==> src/rtl/calc_sequencer_if.sv <==
// calc_sequencer_if: host command/result handshake and calculator step-protocol bundle
// Host side : cmd_valid/cmd_ready/cmd_ms/cmd_a/cmd_b in, res_valid/res_ready/res_data/res_ms out
// Calc side : calc_next/calc_ms/calc_din/calc_clear out, calc_done/calc_alu in
// Status    : busy (sequencer not idle), timeout_err (sticky watchdog abort flag)
// slave = sequencer view, master = host/calculator environment view
interface calc_sequencer_if #(parameter int DW = 16);
  logic          cmd_valid;
  logic          cmd_ready;
  logic [2:0]    cmd_ms;
  logic [DW-1:0] cmd_a;
  logic [DW-1:0] cmd_b;
  logic          calc_next;
  logic [2:0]    calc_ms;
  logic [DW-1:0] calc_din;
  logic          calc_clear;
  logic          calc_done;
  logic [DW-1:0] calc_alu;
  logic          res_valid;
  logic          res_ready;
  logic [DW-1:0] res_data;
  logic [2:0]    res_ms;
  logic          busy;
  logic          timeout_err;
  modport slave (
    input  cmd_valid, cmd_ms, cmd_a, cmd_b, calc_done, calc_alu, res_ready,
    output cmd_ready, calc_next, calc_ms, calc_din, calc_clear, res_valid, res_data, res_ms,
           busy, timeout_err
  );
  modport master (
    output cmd_valid, cmd_ms, cmd_a, cmd_b, calc_done, calc_alu, res_ready,
    input  cmd_ready, calc_next, calc_ms, calc_din, calc_clear, res_valid, res_data, res_ms,
           busy, timeout_err
  );
endinterface

==> src/rtl/calc_sequencer.sv <==
// calc_sequencer: queues host ops and steps the calculator through next/MS/Din, returning ALU results
// Ports: clk, clear (sync active-high reset), bus (calc_sequencer_if.slave: command queue input,
//        calculator step protocol, one-entry result register, busy/timeout_err status)
// Parameters: DW operand width, DEPTH queue entries (power of 2, >=2), TIMEOUT watchdog cycles
// Define CALC_SEQ_TIMEOUT_EN to build the WAIT_DONE watchdog, ABORT state and timeout_err flag
module calc_sequencer #(
  parameter int DW = 16,
  parameter int DEPTH = 4,
  parameter int TIMEOUT = 255
) (
  input logic clk,
  input logic clear,
  calc_sequencer_if.slave bus
);
  localparam int AW = $clog2(DEPTH);
  localparam int CW = AW + 1;
  typedef struct packed {
    logic [2:0]    ms;
    logic [DW-1:0] a;
    logic [DW-1:0] b;
  } cmd_t;
  typedef enum logic [3:0] {
    IDLE, LOAD_A, GAP_A, LOAD_B, GAP_B, EXEC, WAIT_DONE, CAPTURE
`ifdef CALC_SEQ_TIMEOUT_EN
    , ABORT
`endif
  } state_t;
  if (DEPTH < 2 || (DEPTH & (DEPTH - 1)) != 0 || TIMEOUT < 1 || TIMEOUT > 65535) begin : g_bad_param
    $error("calc_sequencer: DEPTH must be a power of 2 >= 2 and TIMEOUT within 1..65535");
  end
  cmd_t          mem_q [DEPTH];
  cmd_t          cmd_in;
  cmd_t          work_q, work_d;
  logic [AW-1:0] wr_ptr_q, wr_ptr_d, rd_ptr_q, rd_ptr_d;
  logic [CW-1:0] count_q, count_d;
  state_t        state_q, state_d;
  logic          res_valid_q, res_valid_d;
  logic [DW-1:0] res_data_q, res_data_d;
  logic [2:0]    res_ms_q, res_ms_d;
  logic          full, push, pop, capture;
  assign cmd_in  = {bus.cmd_ms, bus.cmd_a, bus.cmd_b};
  assign full    = count_q == CW'(DEPTH);
  assign push    = bus.cmd_valid && !full;
  // Start only when the result slot is free or being emptied this cycle, so a capture never overwrites
  assign pop     = state_q == IDLE && count_q != '0 && (!res_valid_q || bus.res_ready);
  assign capture = state_q == WAIT_DONE && bus.calc_done;
  always_comb begin
    wr_ptr_d    = push ? wr_ptr_q + AW'(1) : wr_ptr_q;
    rd_ptr_d    = pop ? rd_ptr_q + AW'(1) : rd_ptr_q;
    count_d     = count_q + CW'(push) - CW'(pop);
    work_d      = pop ? mem_q[rd_ptr_q] : work_q;
    res_valid_d = capture || (res_valid_q && !bus.res_ready);
    res_data_d  = capture ? bus.calc_alu : res_data_q;
    res_ms_d    = capture ? work_q.ms : res_ms_q;
  end
`ifdef CALC_SEQ_TIMEOUT_EN
  logic [15:0] cnt_q, cnt_d;
  logic        timeout_err_q, timeout_err_d;
  logic        timed_out;
  // The counter sits at zero outside WAIT_DONE, so it is fresh on every entry from EXEC
  assign timed_out = cnt_q == 16'(TIMEOUT - 1);
  always_comb begin
    cnt_d         = state_q == WAIT_DONE ? cnt_q + 16'd1 : '0;
    timeout_err_d = timeout_err_q || state_q == ABORT;
  end
  always_ff @(posedge clk) begin
    if (clear) begin
      cnt_q         <= '0;
      timeout_err_q <= 1'b0;
    end else begin
      cnt_q         <= cnt_d;
      timeout_err_q <= timeout_err_d;
    end
  end
  assign bus.timeout_err = timeout_err_q;
  assign bus.calc_clear  = clear || state_q == ABORT;
`else
  assign bus.timeout_err = 1'b0;
  assign bus.calc_clear  = clear;
`endif
  always_comb begin
    state_d = state_q;
    case (state_q)
      IDLE:      state_d = pop ? LOAD_A : IDLE;
      LOAD_A:    state_d = GAP_A;
      GAP_A:     state_d = LOAD_B;
      LOAD_B:    state_d = GAP_B;
      GAP_B:     state_d = EXEC;
      EXEC:      state_d = WAIT_DONE;
`ifdef CALC_SEQ_TIMEOUT_EN
      WAIT_DONE: state_d = bus.calc_done ? CAPTURE : timed_out ? ABORT : WAIT_DONE;
`else
      WAIT_DONE: state_d = bus.calc_done ? CAPTURE : WAIT_DONE;
`endif
      default:   state_d = IDLE;
    endcase
  end
  always_ff @(posedge clk) begin
    if (clear) begin
      state_q     <= IDLE;
      wr_ptr_q    <= '0;
      rd_ptr_q    <= '0;
      count_q     <= '0;
      work_q      <= '0;
      res_valid_q <= 1'b0;
      res_data_q  <= '0;
      res_ms_q    <= '0;
    end else begin
      state_q     <= state_d;
      wr_ptr_q    <= wr_ptr_d;
      rd_ptr_q    <= rd_ptr_d;
      count_q     <= count_d;
      work_q      <= work_d;
      res_valid_q <= res_valid_d;
      res_data_q  <= res_data_d;
      res_ms_q    <= res_ms_d;
    end
  end
  always_ff @(posedge clk) begin
    if (push) mem_q[wr_ptr_q] <= cmd_in;
  end
  // CAPTURE pulses next once more to walk the calculator back to its initial state
  assign bus.calc_next = state_q inside {LOAD_A, LOAD_B, EXEC, CAPTURE};
  assign bus.calc_ms   = state_q == IDLE ? 3'd0 : work_q.ms;
  assign bus.calc_din  = state_q == IDLE ? '0 : state_q inside {LOAD_A, GAP_A} ? work_q.a : work_q.b;
  assign bus.cmd_ready = !full;
  assign bus.busy      = state_q != IDLE;
  assign bus.res_valid = res_valid_q;
  assign bus.res_data  = res_data_q;
  assign bus.res_ms    = res_ms_q;
endmodule
==> src/flat_wrapper.sv <==
// flat-port wrapper written by rule: the top's interface ports become plain ports
module calc_sequencer_flat 
#(
  parameter int DW = 16,
  parameter int DEPTH = 4,
  parameter int TIMEOUT = 255
)
  (clk, clear, bus_cmd_valid, bus_cmd_ms, bus_cmd_a, bus_cmd_b, bus_calc_done, bus_calc_alu, bus_res_ready, bus_cmd_ready, bus_calc_next, bus_calc_ms, bus_calc_din, bus_calc_clear, bus_res_valid, bus_res_data, bus_res_ms, bus_busy, bus_timeout_err);
  calc_sequencer_if #(.DW(DW)) bus_i ();
  input logic clk;
  input logic clear;
  input wire logic [$bits(bus_i.cmd_valid)-1:0] bus_cmd_valid;
  input wire logic [$bits(bus_i.cmd_ms)-1:0] bus_cmd_ms;
  input wire logic [$bits(bus_i.cmd_a)-1:0] bus_cmd_a;
  input wire logic [$bits(bus_i.cmd_b)-1:0] bus_cmd_b;
  input wire logic [$bits(bus_i.calc_done)-1:0] bus_calc_done;
  input wire logic [$bits(bus_i.calc_alu)-1:0] bus_calc_alu;
  input wire logic [$bits(bus_i.res_ready)-1:0] bus_res_ready;
  output wire logic [$bits(bus_i.cmd_ready)-1:0] bus_cmd_ready;
  output wire logic [$bits(bus_i.calc_next)-1:0] bus_calc_next;
  output wire logic [$bits(bus_i.calc_ms)-1:0] bus_calc_ms;
  output wire logic [$bits(bus_i.calc_din)-1:0] bus_calc_din;
  output wire logic [$bits(bus_i.calc_clear)-1:0] bus_calc_clear;
  output wire logic [$bits(bus_i.res_valid)-1:0] bus_res_valid;
  output wire logic [$bits(bus_i.res_data)-1:0] bus_res_data;
  output wire logic [$bits(bus_i.res_ms)-1:0] bus_res_ms;
  output wire logic [$bits(bus_i.busy)-1:0] bus_busy;
  output wire logic [$bits(bus_i.timeout_err)-1:0] bus_timeout_err;
  assign bus_i.cmd_valid = bus_cmd_valid;
  assign bus_i.cmd_ms = bus_cmd_ms;
  assign bus_i.cmd_a = bus_cmd_a;
  assign bus_i.cmd_b = bus_cmd_b;
  assign bus_i.calc_done = bus_calc_done;
  assign bus_i.calc_alu = bus_calc_alu;
  assign bus_i.res_ready = bus_res_ready;
  assign bus_cmd_ready = bus_i.cmd_ready;
  assign bus_calc_next = bus_i.calc_next;
  assign bus_calc_ms = bus_i.calc_ms;
  assign bus_calc_din = bus_i.calc_din;
  assign bus_calc_clear = bus_i.calc_clear;
  assign bus_res_valid = bus_i.res_valid;
  assign bus_res_data = bus_i.res_data;
  assign bus_res_ms = bus_i.res_ms;
  assign bus_busy = bus_i.busy;
  assign bus_timeout_err = bus_i.timeout_err;
  calc_sequencer #(.DW(DW), .DEPTH(DEPTH), .TIMEOUT(TIMEOUT)) u_core (.clk(clk), .clear(clear), .bus(bus_i));
endmodule
==> config.mk <==
export PLATFORM = ihp-sg13g2
export DESIGN_NAME = calc_sequencer_flat
export DESIGN_NICKNAME = d
export VERILOG_FILES = /design/src/rtl/calc_sequencer_if.sv /design/src/rtl/calc_sequencer.sv /design/src/flat_wrapper.sv
export SDC_FILE = /design/constraint.sdc
export NUM_CORES = 1
export LEC_CHECK = 0
export BUFFER_PORTS_ARGS = -buffer_cell sg13g2_buf_2
export CAP_MARGIN = 15
export CORE_ASPECT_RATIO = 0.6
export CORE_MARGIN = 25
export CORE_UTILIZATION = 25
export DETAILED_ROUTE_END_ITERATION = 16
export HOLD_SLACK_MARGIN = 0.1
export SLEW_MARGIN = 25
export SYNTH_ARGS = -nofsm -noshare
export SYNTH_HDL_FRONTEND = slang
export SYNTH_SLANG_ARGS = --single-unit
==> constraint.sdc <==
create_clock -name clk -period 1 [get_ports clk]
set_input_delay 0.1 -clock clk [delete_from_list [all_inputs] [get_ports clk]]
set_output_delay 0.1 -clock clk [all_outputs]
set_load 0.02 [all_outputs]
== After elaboration in Yosys (flattened, before gate mapping) ==
Memory sizes are Yosys's and may differ from the RTL's. A register that Yosys moved wholly into a read port is not among the register bits.
Cells that the tools add are included.

* Add/sub/neg operators: 4
* Equal/unequal tests: 8
* Muxes and demuxes: 8
* Reductions and logical operators: 15

{| class="wikitable"
|+ Operator list
! operator !! count
|-
| 2-to-1 mux 16 bit || 2
|-
| one-hot mux 4 bit (7 select lines) || 1
|-
| == test 4 x 3 -> 1 bit, second input constant || 4
|-
| == test 4 x 2 -> 1 bit, second input constant || 2
|-
| nonzero test 4 bit || 2
|-
| logical AND 1 bit || 5
|-
| adder 2 x 1 -> 2 bit, second input constant || 2
|-
| == test 4 x 1 -> 1 bit, second input constant || 1
|-
| zero test 4 bit || 1
|-
| 2-to-1 mux 1 bit || 4
|-
| adder 3 x 1 -> 3 bit || 1
|-
| == test 3 bit, second input constant || 1
|-
| zero test 1 bit || 3
|-
| 2-to-1 mux 3 bit || 1
|-
| nonzero test 3 bit || 1
|-
| subtractor 3 x 1 -> 3 bit || 1
|-
| logical OR 1 bit || 2
|-
| nonzero test 2 bit || 1
|}

* Register bits: 31
* Memory bits (writable): 140
* Input bits: 56
* Output and inout bits: 44
* Memories kept: 1

{| class="wikitable"
|+ Memory list
! memory !! depth !! bits a word !! read ports !! clocked after memory_dff !! wr ports !! line !! RTL
|-
| u_core.mem_q || 4 || 35 || 1 || 1 || 1 || calc_sequencer.sv:31 || <nowiki>cmd_t mem_q [DEPTH];</nowiki>
|}

== Depth between registers and ports, before layout ==
Gate-level depths: netlist of the first run.

* Depth after elaboration: 5
* Gate-level depth with buffers: 8

== Least setup slack after synthesis of the first run ==
OpenSTA, ideal clock, no wires.

* Path kind: reg2reg
* Start: register u_core.count_q[0]
* End: memory u_core.mem_q[0][10] (netlist bit)
* Setup time: 122 ps
* Data arrival time: 950 ps
* Setup slack: -72 ps
* Cell stages (with the launch flop): 9
* Buffers on the path: 4
* Period minus slack after synthesis: 1,072 ps
* Cells stage by stage: dfrbpq_1 -> buf_16 -> nand2b_2 -> o21ai_1 -> buf_4 -> nor3_2 -> buf_8 -> buf_16 -> mux2_1

* Longest elaborated chain between the ends: 5

{| class="wikitable"
|+ Ends and longest elaborated chain
! what !! line !! RTL
|-
| start: declaration || calc_sequencer.sv:35 || <nowiki>logic [CW-1:0] count_q, count_d;</nowiki>
|-
| start signal: assignment || calc_sequencer.sv:112 || <nowiki>count_q <= count_d;</nowiki>
|-
| == test 3 bit || calc_sequencer.sv:42 || <nowiki>assign full = count_q == CW'(DEPTH);</nowiki>
|-
| zero test 1 bit || calc_sequencer.sv:43 || <nowiki>assign push = bus.cmd_valid && !full;</nowiki>
|-
| logical AND 1 bit || calc_sequencer.sv:43 ||
|-
| 2-to-1 mux 1 bit || calc_sequencer.sv:120 || <nowiki>if (push) mem_q[wr_ptr_q] <= cmd_in;</nowiki>
|-
| 2-to-1 mux 1 bit (implied by the code) || calc_sequencer.sv:120 ||
|-
| end: declaration || calc_sequencer.sv:31 ||
|}

Every way passes these cells.

== Worst setup path after layout of the first run ==
* Start: register u_core.state_q[1]
* End: register u_core.state_q[1]

* Longest elaborated chain between the ends: 2
* Elaborated cells on any way between the ends: 8
* Those cells by class: eq/ne (6); mux (1); reduce/logical (1)

{| class="wikitable"
|+ Ends and longest elaborated chain
! what !! line !! RTL
|-
| start: declaration || calc_sequencer.sv:36 || <nowiki>state_t state_q, state_d;</nowiki>
|-
| start signal: assignment || calc_sequencer.sv:109 || <nowiki>state_q <= state_d;</nowiki>
|-
| == test 4 x 3 -> 1 bit (tied with other cells) || calc_sequencer.sv:83 || <nowiki>case (state_q)</nowiki>
|-
| one-hot mux 4 bit (7 select lines) (*) || calc_sequencer.sv:83 ||
|}

Mark *: on every way between the ends. The rest lies on a longest branch, timed or not.
A chain may end at the register's enable or synchronous reset.

==> results.rst, run 1 <==
.. list-table::
   :header-rows: 1

   * - Metric
     - Value
   * - Clk Latency, worst-skew pair
     - 0.25 ns
   * - Flop2flop setup slack
     - -0.28 ns
   * - Violated checks
     - setup timing
   * - Synth-to-layout area growth
     - 39.5%
   * - Cell Pwr Density
     - 1220 nW/um2
   * - Ordered cell list for the critical path
     - buf_1, xnor2_1, buf_2, buf_2, buf_2, buf_1, buf_1, buf_1, buf_1, buf_1, buf_1, buf_1, buf_1, nor2_1
   * - Max-cap viol count
     - 0
   * - Highest signal layer in the routed design
     - Metal4
   * - Number of I/O pins
     - 100
   * - Pin count of the biggest net entering global routing
     - 9
   * - Highest Clock Rate
     - ~0.78 GHz
   * - Number of diodes added for antenna fixing
     - 0
   * - Final worst-path setup slack
     - -0.279 ns
   * - Number of remaining DRC errors
     - 0
   * - Metal4 wire length
     - ~210 um
   * - Average wire per cell in the routed design
     - 29.2 um
   * - Post-route clock period utilization
     - 1.28
   * - Req. time, crit path
     - 1.13 ns
   * - Total die area
     - approximately 100000 um2
   * - CTS sink count
     - slightly above 200
   * - Data arrival at the endpoint of the critical path
     - between 1 and 1.5 ns
   * - Num CTS Buffers
     - 31
   * - Worst voltage drop across the vdd grid
     - between 15000 and 20000 uV
   * - Vias in the first global route
     - between 6000 and 7000
   * - Mapped Avg Cell Area
     - roughly 25 um2
   * - Startpoint class of the critical path
     - flip-flop
   * - Detailed-router iteration count before antenna repair
     - 4
   * - Result of the run
     - complete, but fails checks
   * - Synth Instances
     - approximately 700
   * - Portion of the post-synthesis area used by sequential elements
     - 0.574
   * - Worst-Margin Slew
     - roughly 0.23 ns
   * - Wirelength, routed
     - 34100 um
   * - Number of antenna violations at the first check in global routing
     - 0
   * - Clock Path Buffers
     - 3
   * - CP delay by family, top
     - buffers and inverters
   * - Clock tree skew after final layout
     - 0.00726 ns
   * - CP Buf/Inv Count
     - 12
   * - WS Path Type
     - reg2reg
   * - Total count of max-transition violations in the final report
     - 0
   * - PortBufs
     - between 90 and 100
   * - Tapcell Cnt
     - 0
   * - Core Area
     - ~68000 um2
   * - Proportion of power drawn by combinational gates
     - 0.251
   * - Starting density of the core
     - 0.256
   * - Wire length of the first global-routing pass
     - a little over 50000 um
   * - RSZ-0062 raised after global routing
     - yes
   * - Metal2 wire length
     - ~18000 um
   * - Cell chosen for the clock root
     - sg13g2_buf_16
   * - Overall global routing resource usage
     - 0.0437
   * - Static Leakage
     - ~3000 nW
   * - Cell area after layout
     - 24400 um2
   * - Total count of hold-check failures in the final report
     - 0
   * - Kind of end point of the critical path
     - flip-flop
   * - Biggest fanout along the worst timing path
     - 3
   * - Final setup vio count
     - between 150 and 200
   * - Internal Dissipation
     - 0.0237 W
   * - NetSw
     - around 0.0061 W
   * - Slowest library cell on the worst path
     - sg13g2_dfrbpq_2
   * - Fin cells
     - 1168
   * - Slew margin rel.
     - 0.908
   * - Width of the die
     - ~400 um
   * - Pins over their fanout limit
     - 0
   * - Clk network pwr share
     - 0.248
   * - Cell total after placement
     - 1048
   * - Vertical die dimension
     - roughly 250 um
   * - Total power after layout
     - 0.0298 W
   * - Overflow left after global routing
     - 0
   * - CTS tree
     - done
   * - Cell Rows
     - 53
   * - Number of H-tree levels
     - 2
   * - Flip-flop and latch count after synthesis
     - roughly 210
   * - Tmin final
     - ~1.3 ns
   * - Routed wl Metal3
     - 15400 um
   * - Stage delay of the slowest cell on the critical path
     - between 0.15 and 0.2 ns
   * - Number of vias in the routed layout
     - between 6000 and 7000
   * - Sequential share of power
     - 0.501
   * - Reg clk slew, reported paths
     - roughly 0.030 ns
   * - Netlist cell types
     - 35
   * - Total number of yosys warnings
     - 1
   * - Iteration-0 DRC count of the detailed router
     - 218
   * - Number of routed nets with antenna violations
     - 0
   * - Combined area of all synthesized cells
     - about 17000 um2
   * - Net count reported at finish
     - ~1200
   * - Half-perimeter wire length after detailed placement
     - ~26000 um
   * - Worst Hold Margin
     - 0.182 ns
   * - Hold Crit Class
     - in2reg
   * - Routed vias/inst
     - around 5.3
   * - Switching part of the total power
     - 0.204
   * - Final setup TNS
     - -18.70 ns
   * - Post-DP Area
     - between 20000 and 25000 um2
   * - Fraction of layout instances using a drive strength above 1
     - 0.285
   * - Critical path's most frequent cell
     - sg13g2_buf_1
   * - Routability Congestion
     - around 0.46
[stage by stage]
| stage | utilization | setup WS (ns) |
|---|---|---|
| floorplan | - | -0.0652 |
| global placement | 0.298 | -0.203 |
| detailed placement | 0.298 | -0.372 |
| CTS | 0.353 | -0.297 |
| global route | 0.358 | -0.389 |
| finish | 0.358 | -0.279 |
[synthesized netlist by cell type, drive strengths merged]
| cell | n | share of area |
|---|---|---|
| a21o | 2 | 0.0015 |
| tielo | 1 | 0.00041 |
| buf | 56 | 0.069 |
| mux2 | 141 | 0.15 |
| or2 | 1 | 0.00052 |
| nand3 | 3 | 0.0016 |
| nand3b | 2 | 0.0015 |
| xor2 | 2 | 0.0017 |
| mux4 | 35 | 0.076 |
| and3 | 1 | 0.00073 |
| xnor2 | 3 | 0.0025 |
| nand4 | 1 | 0.00062 |
| a22oi | 16 | 0.0099 |
| nand2 | 112 | 0.052 |
| dfrbpq | 205 | 0.57 |
| nand2b | 3 | 0.0019 |
| nor3 | 8 | 0.0071 |
| and2 | 4 | 0.0021 |
| tiehi | 1 | 0.00041 |
| o21ai | 8 | 0.0041 |
| a21oi | 60 | 0.034 |
| inv | 21 | 0.0069 |
| nor2b | 3 | 0.0016 |
| nor2 | 8 | 0.0035 |
[power by group through the flow]
stage	Sequential, W	Combinational [W]	Clock, W
4_1_cts	0.0149	0.00713	0.00748
3_3_place_gp	0.0150	0.00554	0
6_report	0.0149	0.00745	0.00738
3_5_place_dp	0.0150	0.00564	0
2_1_floorplan	0.0147	0.00429	0
5_1_grt	0.0151	0.00793	0.00778
[what timing repair did]
item,in CTS,in global routing
hold endpoints to repair,159,0
pin swaps,25,21
setup buffers,27,14
endpoints found under the setup margin,196,218
hold buffers,53,0
gates resized for setup,115,39
[cells by family after synthesis]
group           synth area share
other cells             0.000830
flops                      0.574
mux                        0.222
simple gates              0.0726
xor+xnor                 0.00415
buf+inv                   0.0760
compound gates            0.0498
[layout by cell type, fill, tap and decap left out, types with 43 or more instances in the layout]
master	instances
sg13g2_tiehi	205
sg13g2_dlygate4sd3_1	53
sg13g2_buf_8	49
sg13g2_dfrbpq_1	202
sg13g2_mux2_1	141
sg13g2_buf_16	66
sg13g2_nand2_1	68
sg13g2_nand2_2	44
sg13g2_buf_1	43
sg13g2_buf_2	101
[state kept, by name, indices dropped and copies added (netlist names)]
register              flops
u_core.wr_ptr_q           2
u_core.state_q            3
u_core.count_q            3
u_core.mem_q            140
u_core.bus.res_ms         3
u_core.bus.res_data      16
u_core.rd_ptr_q           2
u_core.work_q            35
u_core.bus.res_valid      1
[cell type report]
class	instances	area [um2]
clock buffers	34	1520
multi-input cells	413	6330
inverters	21	136
flip-flops and latches	205	10000
tie cells	206	1500
fillers	4173	43900
repair buffers	289	4880
[per-layer routing]
layer / vias to the layer above / GRT usage
Metal1: 3392 / -
Metal2: 2730 / 0.104
Metal3: 35 / 0.0739
Metal4: 0 / 0
Metal5: - / 0
[tightest hold or removal path, cell delays in order]
cell and delay, ns:
sg13g2_buf_2 0.06, sg13g2_nand2b_1 0.08, sg13g2_buf_1 0.10, sg13g2_a21oi_1 0.06
[final timing paths]
check	start	to	cells after the start
setup / recovery	u_core.state_q[1]	u_core.state_q[1]	14
hold reg to reg	u_core.work_q[19]	u_core.work_q[19]	2
setup reg to reg	u_core.state_q[1]	u_core.state_q[1]	14
hold / removal	bus_res_ready	u_core.bus.res_valid	4
Power figures use the tool's default switching activity.
==> run 2: changes to the inputs <==
Settings changed: CTS_BUF_LIST from default to sg13g2_buf_4 sg13g2_buf_8.
Clock period 1 ns to 1.3 ns, I/O delays scaled along.
==> results.rst, run 2 (synthesis results as in run 1) <==
.. list-table::
   :header-rows: 1

   * - Metric
     - Value
   * - Total count of hold-check failures in the final report
     - 0 (unchanged)
   * - Critical path launch point
     - u_core.state_q[1] (unchanged)
   * - Total die area
     - 99800 um2 (unchanged)
   * - Ordered cell list for the critical path
     - xnor2_1, buf_1, buf_1, buf_1, buf_1, buf_1, buf_1, buf_1, buf_1, buf_1, buf_1, buf_1, buf_1, buf_1, nor2_1 (was buf_1, xnor2_1, buf_2, buf_2, buf_2, buf_1, buf_1, buf_1, buf_1, buf_1, buf_1, buf_1, buf_1, nor2_1)
   * - Hold Crit Class
     - in2reg (unchanged)
   * - Starting density of the core
     - 0.256 (unchanged)
   * - Average wire per cell in the routed design
     - 29.3 um (was 29.2 um)
   * - Number of remaining DRC errors
     - 0 (unchanged)
   * - Proportion of power drawn by combinational gates
     - 0.228 (was 0.251)
   * - Stage delay of the slowest cell on the critical path
     - 0.21 ns (was 0.19 ns)
   * - End of the worst register-to-register path
     - u_core.state_q[1] (unchanged)
   * - Number of vias in the routed layout
     - 6068 (was 6157)
   * - Slew margin rel.
     - 0.887 (was 0.908)
   * - Cell Rows
     - 53 (unchanged)
   * - Static Leakage
     - 3050 nW (was 2960 nW)
   * - Overflow left after global routing
     - 0 (unchanged)
   * - Data arrival at the endpoint of the critical path
     - 1.56 ns (was 1.41 ns)
   * - Destination of the critical timing path
     - u_core.state_q[1] (unchanged)
   * - Slowest library cell on the worst path
     - sg13g2_dfrbpq_2 (unchanged)
   * - Highest Clock Rate
     - 0.714 GHz (was 0.782 GHz)
   * - Tmin final
     - 1.40 ns (was 1.28 ns)
   * - Clk Latency, worst-skew pair
     - 0.28 ns (was 0.25 ns)
   * - Vias in the first global route
     - 6614 (was 6863)
   * - Pins over their fanout limit
     - 0 (unchanged)
   * - PortBufs
     - 98 (unchanged)
   * - Final setup vio count
     - 3 (was 198)
   * - Vertical die dimension
     - 255 um (unchanged)
   * - Number of antenna violations at the first check in global routing
     - 0 (unchanged)
   * - Sequential share of power
     - 0.592 (was 0.501)
   * - Violated checks
     - setup timing (unchanged)
   * - Width of the die
     - 391 um (unchanged)
   * - Clk network pwr share
     - 0.180 (was 0.248)
   * - Number of I/O pins
     - 100 (unchanged)
   * - CP delay by family, top
     - buffers and inverters (unchanged)
   * - Startpoint class of the critical path
     - flip-flop (unchanged)
   * - Fraction of layout instances using a drive strength above 1
     - 0.207 (was 0.285)
   * - Pin count of the biggest net entering global routing
     - 9 (unchanged)
   * - Most common cell after layout, fill and taps aside
     - sg13g2_tiehi (unchanged)
   * - Overall global routing resource usage
     - 0.0430 (was 0.0437)
   * - Req. time, crit path
     - 1.46 ns (was 1.13 ns)
   * - Most frequent cells in the layout
     - sg13g2_tiehi, sg13g2_dfrbpq_1, sg13g2_mux2_1, sg13g2_buf_2, sg13g2_nand2_1 (unchanged)
   * - CTS tree
     - done (unchanged)
   * - Flop2flop setup slack
     - -0.10 ns (was -0.28 ns)
   * - Tapcell Cnt
     - 0 (unchanged)
   * - Reg with most FFs
     - u_core.mem_q (unchanged)
   * - Worst voltage drop across the vdd grid
     - 43000 uV (was 16800 uV)
   * - Cell chosen for the clock root
     - sg13g2_buf_8 (was sg13g2_buf_16)
   * - Biggest fanout along the worst timing path
     - 4 (was 3)
   * - Half-perimeter wire length after detailed placement
     - 25400 um (was 25600 um)
   * - Number of H-tree levels
     - 2 (unchanged)
   * - CP Buf/Inv Count
     - 13 (was 12)
   * - Routed vias/inst
     - 5.30 (was 5.27)
   * - Storage element area
     - 10000 um2 (about the same)
   * - Net count reported at finish
     - 1198 (was 1223)
   * - Core Area
     - 68300 um2 (unchanged)
   * - Internal Dissipation
     - 0.0153 W (was 0.0237 W)
   * - Final worst-path setup slack
     - -0.100 ns (was -0.279 ns)
   * - Total count of max-transition violations in the final report
     - 0 (unchanged)
   * - CTS sink count
     - 205 (unchanged)
   * - WS Path Type
     - reg2reg (unchanged)
   * - Number of filler cells placed in the layout
     - 4371 (was 4173)
   * - Number of routed nets with antenna violations
     - 0 (unchanged)
   * - Result of the run
     - complete, but fails checks (unchanged)
   * - Wirelength, routed
     - 33500 um (was 34100 um)
   * - Kind of end point of the critical path
     - flip-flop (unchanged)
   * - Reg clk slew, reported paths
     - 0.03 ns (about the same)
   * - Num CTS Buffers
     - 31 (unchanged)
   * - Worst-Margin Slew
     - 0.285 ns (was 0.230 ns)
   * - Crit Reg-Reg Startpoint
     - u_core.state_q[1] (unchanged)
   * - Flip-flop count of the largest register after layout
     - 140 (unchanged)
   * - NetSw
     - 0.00405 W (was 0.00607 W)
   * - Post-route clock period utilization
     - 1.08 (was 1.28)
   * - Area used by multi-input combinational logic
     - 6120 um2 (was 6330 um2)
   * - Synth-to-layout area growth
     - 24.0% (was 39.5%)
   * - Critical path's most frequent cell
     - sg13g2_buf_1 (unchanged)
   * - Worst R2R Path Depth
     - 15 (was 14)
   * - Iteration-0 DRC count of the detailed router
     - 253 (was 218)
   * - RSZ-0062 raised after global routing
     - yes (unchanged)
   * - Routability Congestion
     - 0.464 (was 0.462)
   * - Number of diodes added for antenna fixing
     - 0 (unchanged)
   * - Cell Pwr Density
     - 892 nW/um2 (was 1220 nW/um2)
   * - Number of stages on the worst setup path
     - 15 (was 14)
   * - Worst Hold Margin
     - 0.159 ns (was 0.182 ns)
   * - Max-cap viol count
     - 0 (unchanged)
   * - Clock Path Buffers
     - 3 (unchanged)
   * - Switching part of the total power
     - 0.209 (was 0.204)
   * - Wire length of the first global-routing pass
     - 49300 um (was 50600 um)
   * - Clock tree skew after final layout
     - 0.00769 ns (was 0.00726 ns)
   * - Total power after layout
     - 0.0194 W (was 0.0298 W)
   * - Detailed-router iteration count before antenna repair
     - 4 (unchanged)
run 2: worst min path at each step:
stage                                start                endpoint  slack [ns]  cells past startpoint
CTS                          bus_calc_done    u_core.bus.res_ms[2]        0.13                      4
floorplan                  bus_calc_alu[0]  u_core.bus.res_data[0]        0.24                      2
global placement      u_core.bus.res_ms[0]    u_core.bus.res_ms[0]        0.28                      2
finish                       bus_calc_done    u_core.bus.res_ms[2]        0.16                      4
detailed placement  u_core.bus.res_data[5]  u_core.bus.res_data[5]        0.29                      2
global route                 bus_calc_done    u_core.bus.res_ms[2]        0.13                      4
run 2: metal layers:
metal / wire [um] / global-route usage
Metal4: 478 / 0
Metal5: 0 / 0
Metal3: 15200 / 0.0736
Metal2: 17800 / 0.101
run 2: power by group through the flow:
stage	registers, W	clock network, W	logic, W
2_1_floorplan	0.0113	0	0.00330
3_3_place_gp	0.0115	0	0.00380
3_5_place_dp	0.0116	0	0.00385
4_1_cts	0.0115	0.00354	0.00408
5_1_grt	0.0116	0.00379	0.00479
6_report	0.0115	0.00348	0.00442
run 2: worst reg2reg max path: stages (launching register included):
cell             delay, ns
sg13g2_dfrbpq_2       0.21
sg13g2_xnor2_1        0.15
sg13g2_buf_1          0.12
sg13g2_buf_1          0.08
sg13g2_buf_1          0.07
sg13g2_buf_1          0.07
sg13g2_buf_1          0.06
sg13g2_buf_1          0.07
sg13g2_buf_1          0.06
sg13g2_buf_1          0.06
sg13g2_buf_1          0.06
sg13g2_buf_1          0.06
sg13g2_buf_1          0.06
sg13g2_buf_1          0.06
sg13g2_buf_1          0.06
sg13g2_nor2_1         0.03
run 2: timing repair:
action	in CTS	in global routing
resized for setup	7	25
setup endpoints to repair	16	64
hold buffers	54	0
pin swaps	5	20
setup buffers	8	22
endpoints found under the hold margin	158	0
run 2: layout make-up:
class / instances / share of cell area
clock inverter: 2 / 0.000586
sequential: 205 / 0.463
clock buffer: 33 / 0.0359
tie: 206 / 0.0689
multi-input combinational: 413 / 0.282
inverter: 21 / 0.00569
timing repair buffer: 264 / 0.143
run 2: per-stage QoR:
stage / TNS, ns / util / std cells / instance area (um2) / worst slack [ns]
2_1_floorplan: 0 / - / 901 / 19000 / 0.228
3_3_place_gp: 0 / 0.286 / 1026 / 19500 / 0.0125
3_5_place_dp: 0 / 0.286 / 1026 / 19500 / 0.0452
4_1_cts: -0.0564 / 0.312 / 1122 / 21300 / -0.0175
5_1_grt: -1.85 / 0.318 / 1144 / 21700 / -0.186
6_report: -0.112 / 0.318 / 1144 / 21700 / -0.100
==> run 3: changes to the inputs <==
Clock period 1.3 ns to 1.15 ns, I/O delays scaled along.
==> results.rst, run 3 (synthesis results as in run 1) <==
.. list-table::
   :header-rows: 1

   * - Metric
     - Value
   * - Vias in the first global route
     - 6700 (was 6614)
   * - Wirelength, routed
     - 33500 um (about the same)
   * - Cell total after placement
     - 1032 (was 1026)
   * - Worst-Margin Slew
     - 0.192 ns (was 0.285 ns)
   * - Startpoint class of the critical path
     - flip-flop (unchanged)
   * - Flip-flop count of the largest register after layout
     - 140 (unchanged)
   * - Hold Path Stages
     - 4 (unchanged)
   * - Clock Path Buffers
     - 3 (unchanged)
   * - Clock tree skew after final layout
     - 0.00771 ns (was 0.00769 ns)
   * - Wire length of the first global-routing pass
     - 49400 um (was 49300 um)
   * - Hold Crit Class
     - in2reg (unchanged)
   * - Clk Latency, worst-skew pair
     - 0.27 ns (was 0.28 ns)
   * - Internal Dissipation
     - 0.0177 W (was 0.0153 W)
   * - Average wire per cell in the routed design
     - 29.0 um (was 29.3 um)
   * - Crit Reg-Reg Startpoint
     - u_core.state_q[1] (unchanged)
   * - Routability Congestion
     - 0.462 (was 0.464)
   * - Cell Pwr Density
     - 985 nW/um2 (was 892 nW/um2)
   * - Metal2 wire length
     - 18100 um (was 17800 um)
   * - Cell Rows
     - 53 (unchanged)
   * - Final worst-path setup slack
     - -0.105 ns (was -0.100 ns)
   * - Width of the die
     - 391 um (unchanged)
   * - Total die area
     - 99800 um2 (unchanged)
   * - Synth-to-layout area growth
     - 29.4% (was 24.0%)
   * - Cell chosen for the clock root
     - sg13g2_buf_8 (unchanged)
   * - Metal4 wire length
     - 270 um (was 478 um)
   * - CTS tree
     - done (unchanged)
   * - Req. time, crit path
     - 1.03 ns (was 1.46 ns)
   * - Number of routed nets with antenna violations
     - 0 (unchanged)
   * - Worst R2R Path Depth
     - 9 (was 15)
   * - Proportion of power drawn by combinational gates
     - 0.242 (was 0.228)
   * - Reg with most FFs
     - u_core.mem_q (unchanged)
   * - Most frequent cells in the layout
     - sg13g2_tiehi, sg13g2_dfrbpq_1, sg13g2_mux2_1, sg13g2_buf_2, sg13g2_buf_8 (was sg13g2_tiehi, sg13g2_dfrbpq_1, sg13g2_mux2_1, sg13g2_buf_2, sg13g2_nand2_1)
   * - Total count of max-transition violations in the final report
     - 0 (unchanged)
   * - Vertical die dimension
     - 255 um (unchanged)
   * - RSZ-0062 raised after global routing
     - yes (unchanged)
   * - Iteration-0 DRC count of the detailed router
     - 176 (was 253)
   * - Most common cell after layout, fill and taps aside
     - sg13g2_tiehi (unchanged)
   * - End of the worst register-to-register path
     - u_core.work_q[33] (was u_core.state_q[1])
   * - Number of vias in the routed layout
     - 6092 (was 6068)
   * - Switching part of the total power
     - 0.206 (was 0.209)
   * - Max-cap viol count
     - 0 (unchanged)
   * - Hold Path Origin
     - bus_cmd_valid (was bus_calc_done)
   * - Number of antenna violations at the first check in global routing
     - 0 (unchanged)
   * - Kind of end point of the critical path
     - output port (was flip-flop)
   * - Half-perimeter wire length after detailed placement
     - 25500 um (was 25400 um)
   * - Result of the run
     - complete, but fails checks (unchanged)
   * - Final setup vio count
     - 45 (was 3)
   * - Overflow left after global routing
     - 0 (unchanged)
   * - Total count of hold-check failures in the final report
     - 0 (unchanged)
   * - Number of I/O pins
     - 100 (unchanged)
   * - Pin count of the biggest net entering global routing
     - 9 (unchanged)
   * - Tapcell Cnt
     - 0 (unchanged)
   * - Sequential share of power
     - 0.580 (was 0.592)
   * - Post-route clock period utilization
     - 1.09
   * - Flop2flop setup slack
     - -0.02 ns (was -0.10 ns)
   * - CTS sink count
     - 205 (unchanged)
   * - WS Path Type
     - reg2out (was reg2reg)
   * - Biggest fanout along the worst timing path
     - 4 (unchanged)
   * - NetSw
     - 0.00459 W (was 0.00405 W)
   * - Highest signal layer in the routed design
     - Metal4 (unchanged)
   * - Number of remaining DRC errors
     - 0 (unchanged)
   * - Core Area
     - 68300 um2 (unchanged)
   * - Number of diodes added for antenna fixing
     - 0 (unchanged)
   * - Routed vias/inst
     - 5.27 (was 5.30)
   * - Worst Hold End
     - u_core.wr_ptr_q[1] (was u_core.bus.res_ms[2])
   * - Detailed-router iteration count before antenna repair
     - 5 (was 4)
   * - Tmin final
     - 1.26 ns
   * - Num CTS Buffers
     - 31 (unchanged)
   * - Data arrival at the endpoint of the critical path
     - 1.14 ns (was 1.56 ns)
   * - Slew margin rel.
     - 0.923 (was 0.887)
   * - Reg clk slew, reported paths
     - 0.04 ns (was 0.03 ns)
   * - Static Leakage
     - 3030 nW (was 3050 nW)
   * - Starting density of the core
     - 0.256 (unchanged)
   * - Worst voltage drop across the vdd grid
     - 12900 uV (was 43000 uV)
   * - Total power after layout
     - 0.0223 W (was 0.0194 W)
   * - PortBufs
     - 98 (unchanged)
   * - Pins over their fanout limit
     - 0 (unchanged)
   * - Highest Clock Rate
     - 0.797 GHz
   * - Routed wl Metal3
     - 15100 um (was 15200 um)
   * - Number of H-tree levels
     - 2 (unchanged)
   * - Overall global routing resource usage
     - 0.0426 (was 0.0430)
   * - Final setup TNS
     - -1.12 ns (was -0.112 ns)
   * - Violated checks
     - setup timing (unchanged)
   * - Net count reported at finish
     - 1212 (was 1198)
   * - Fin cells
     - 1157 (was 1144)
   * - Clk network pwr share
     - 0.178 (was 0.180)
   * - Fraction of layout instances using a drive strength above 1
     - 0.238 (was 0.207)
run 3: changes by cell type in the layout (fill, tap and decap cells not counted), sizes merged:
cell / delta
buf: +15
inv: -2
run 3: layout make-up:
cell class                      instances  area (um2)
Sequential cell                       205       10000
Tie cell                              206        1500
Inverter                               21         129
Fill cell                            4283       45600
Clock buffer                           34         802
Timing Repair Buffer                  278        4040
Multi-Input combinational cell        413        6130
run 3: what timing repair did:
action | CTS | global route
setup buffers | 7 | 30
hold buffers | 54 | 0
gates resized for setup | 20 | 64
hold endpoints to repair | 159 | 0
pin swaps | 14 | 19
setup endpoints to repair | 19 | 139
run 3: critical path, stage by stage (launching register included):
cell             delay [ns]
sg13g2_dfrbpq_2        0.21
sg13g2_xnor2_1         0.13
sg13g2_nor2_2          0.06
sg13g2_buf_8           0.09
sg13g2_buf_8           0.07
sg13g2_a22oi_1         0.13
sg13g2_inv_1           0.08
sg13g2_buf_8           0.09
run 3: worst max-delay path by stage:
stage                          end  cells past startpoint         startpoint  slack, ns
2_1_floorplan  u_core.mem_q[0][10]                      8  u_core.count_q[0]       0.08
3_3_place_gp     u_core.work_q[28]                      7  u_core.count_q[1]       0.02
3_5_place_dp     u_core.work_q[29]                      7  u_core.count_q[1]       0.02
4_1_cts            bus_calc_din[6]                      6  u_core.state_q[0]      -0.14
5_1_grt            bus_calc_din[6]                      7  u_core.state_q[0]      -0.20
6_report           bus_calc_din[6]                      7  u_core.state_q[0]      -0.11
run 3: stage by stage:
step | utilization | instance area [um2] | hold WS (ns) | setup slack [ns]
2_1_floorplan | - | 19000 | 0.221 | 0.0783
3_3_place_gp | 0.292 | 19900 | 0.284 | 0.0236
3_5_place_dp | 0.292 | 19900 | 0.288 | 0.0246
4_1_cts | 0.320 | 21900 | 0.214 | -0.136
5_1_grt | 0.332 | 22600 | 0.221 | -0.203
6_report | 0.332 | 22600 | 0.218 | -0.105
run 3: power groups by stage:
stage                     clock (W)  sequential (W)  combinational, W
after floorplan                   0          0.0128           0.00373
after global placement            0          0.0130           0.00451
after detailed placement          0          0.0130           0.00456
after CTS                   0.00406          0.0129           0.00493
after global routing        0.00432          0.0131           0.00581
final                       0.00396          0.0129           0.00540
run 3: routing by layer:
layer / GRT usage / vias to the layer above
Metal2: 0.0994 / 2693
Metal1: - / 3358
Metal4: 0 / 0
Metal3: 0.0733 / 41
Metal5: 0 / -
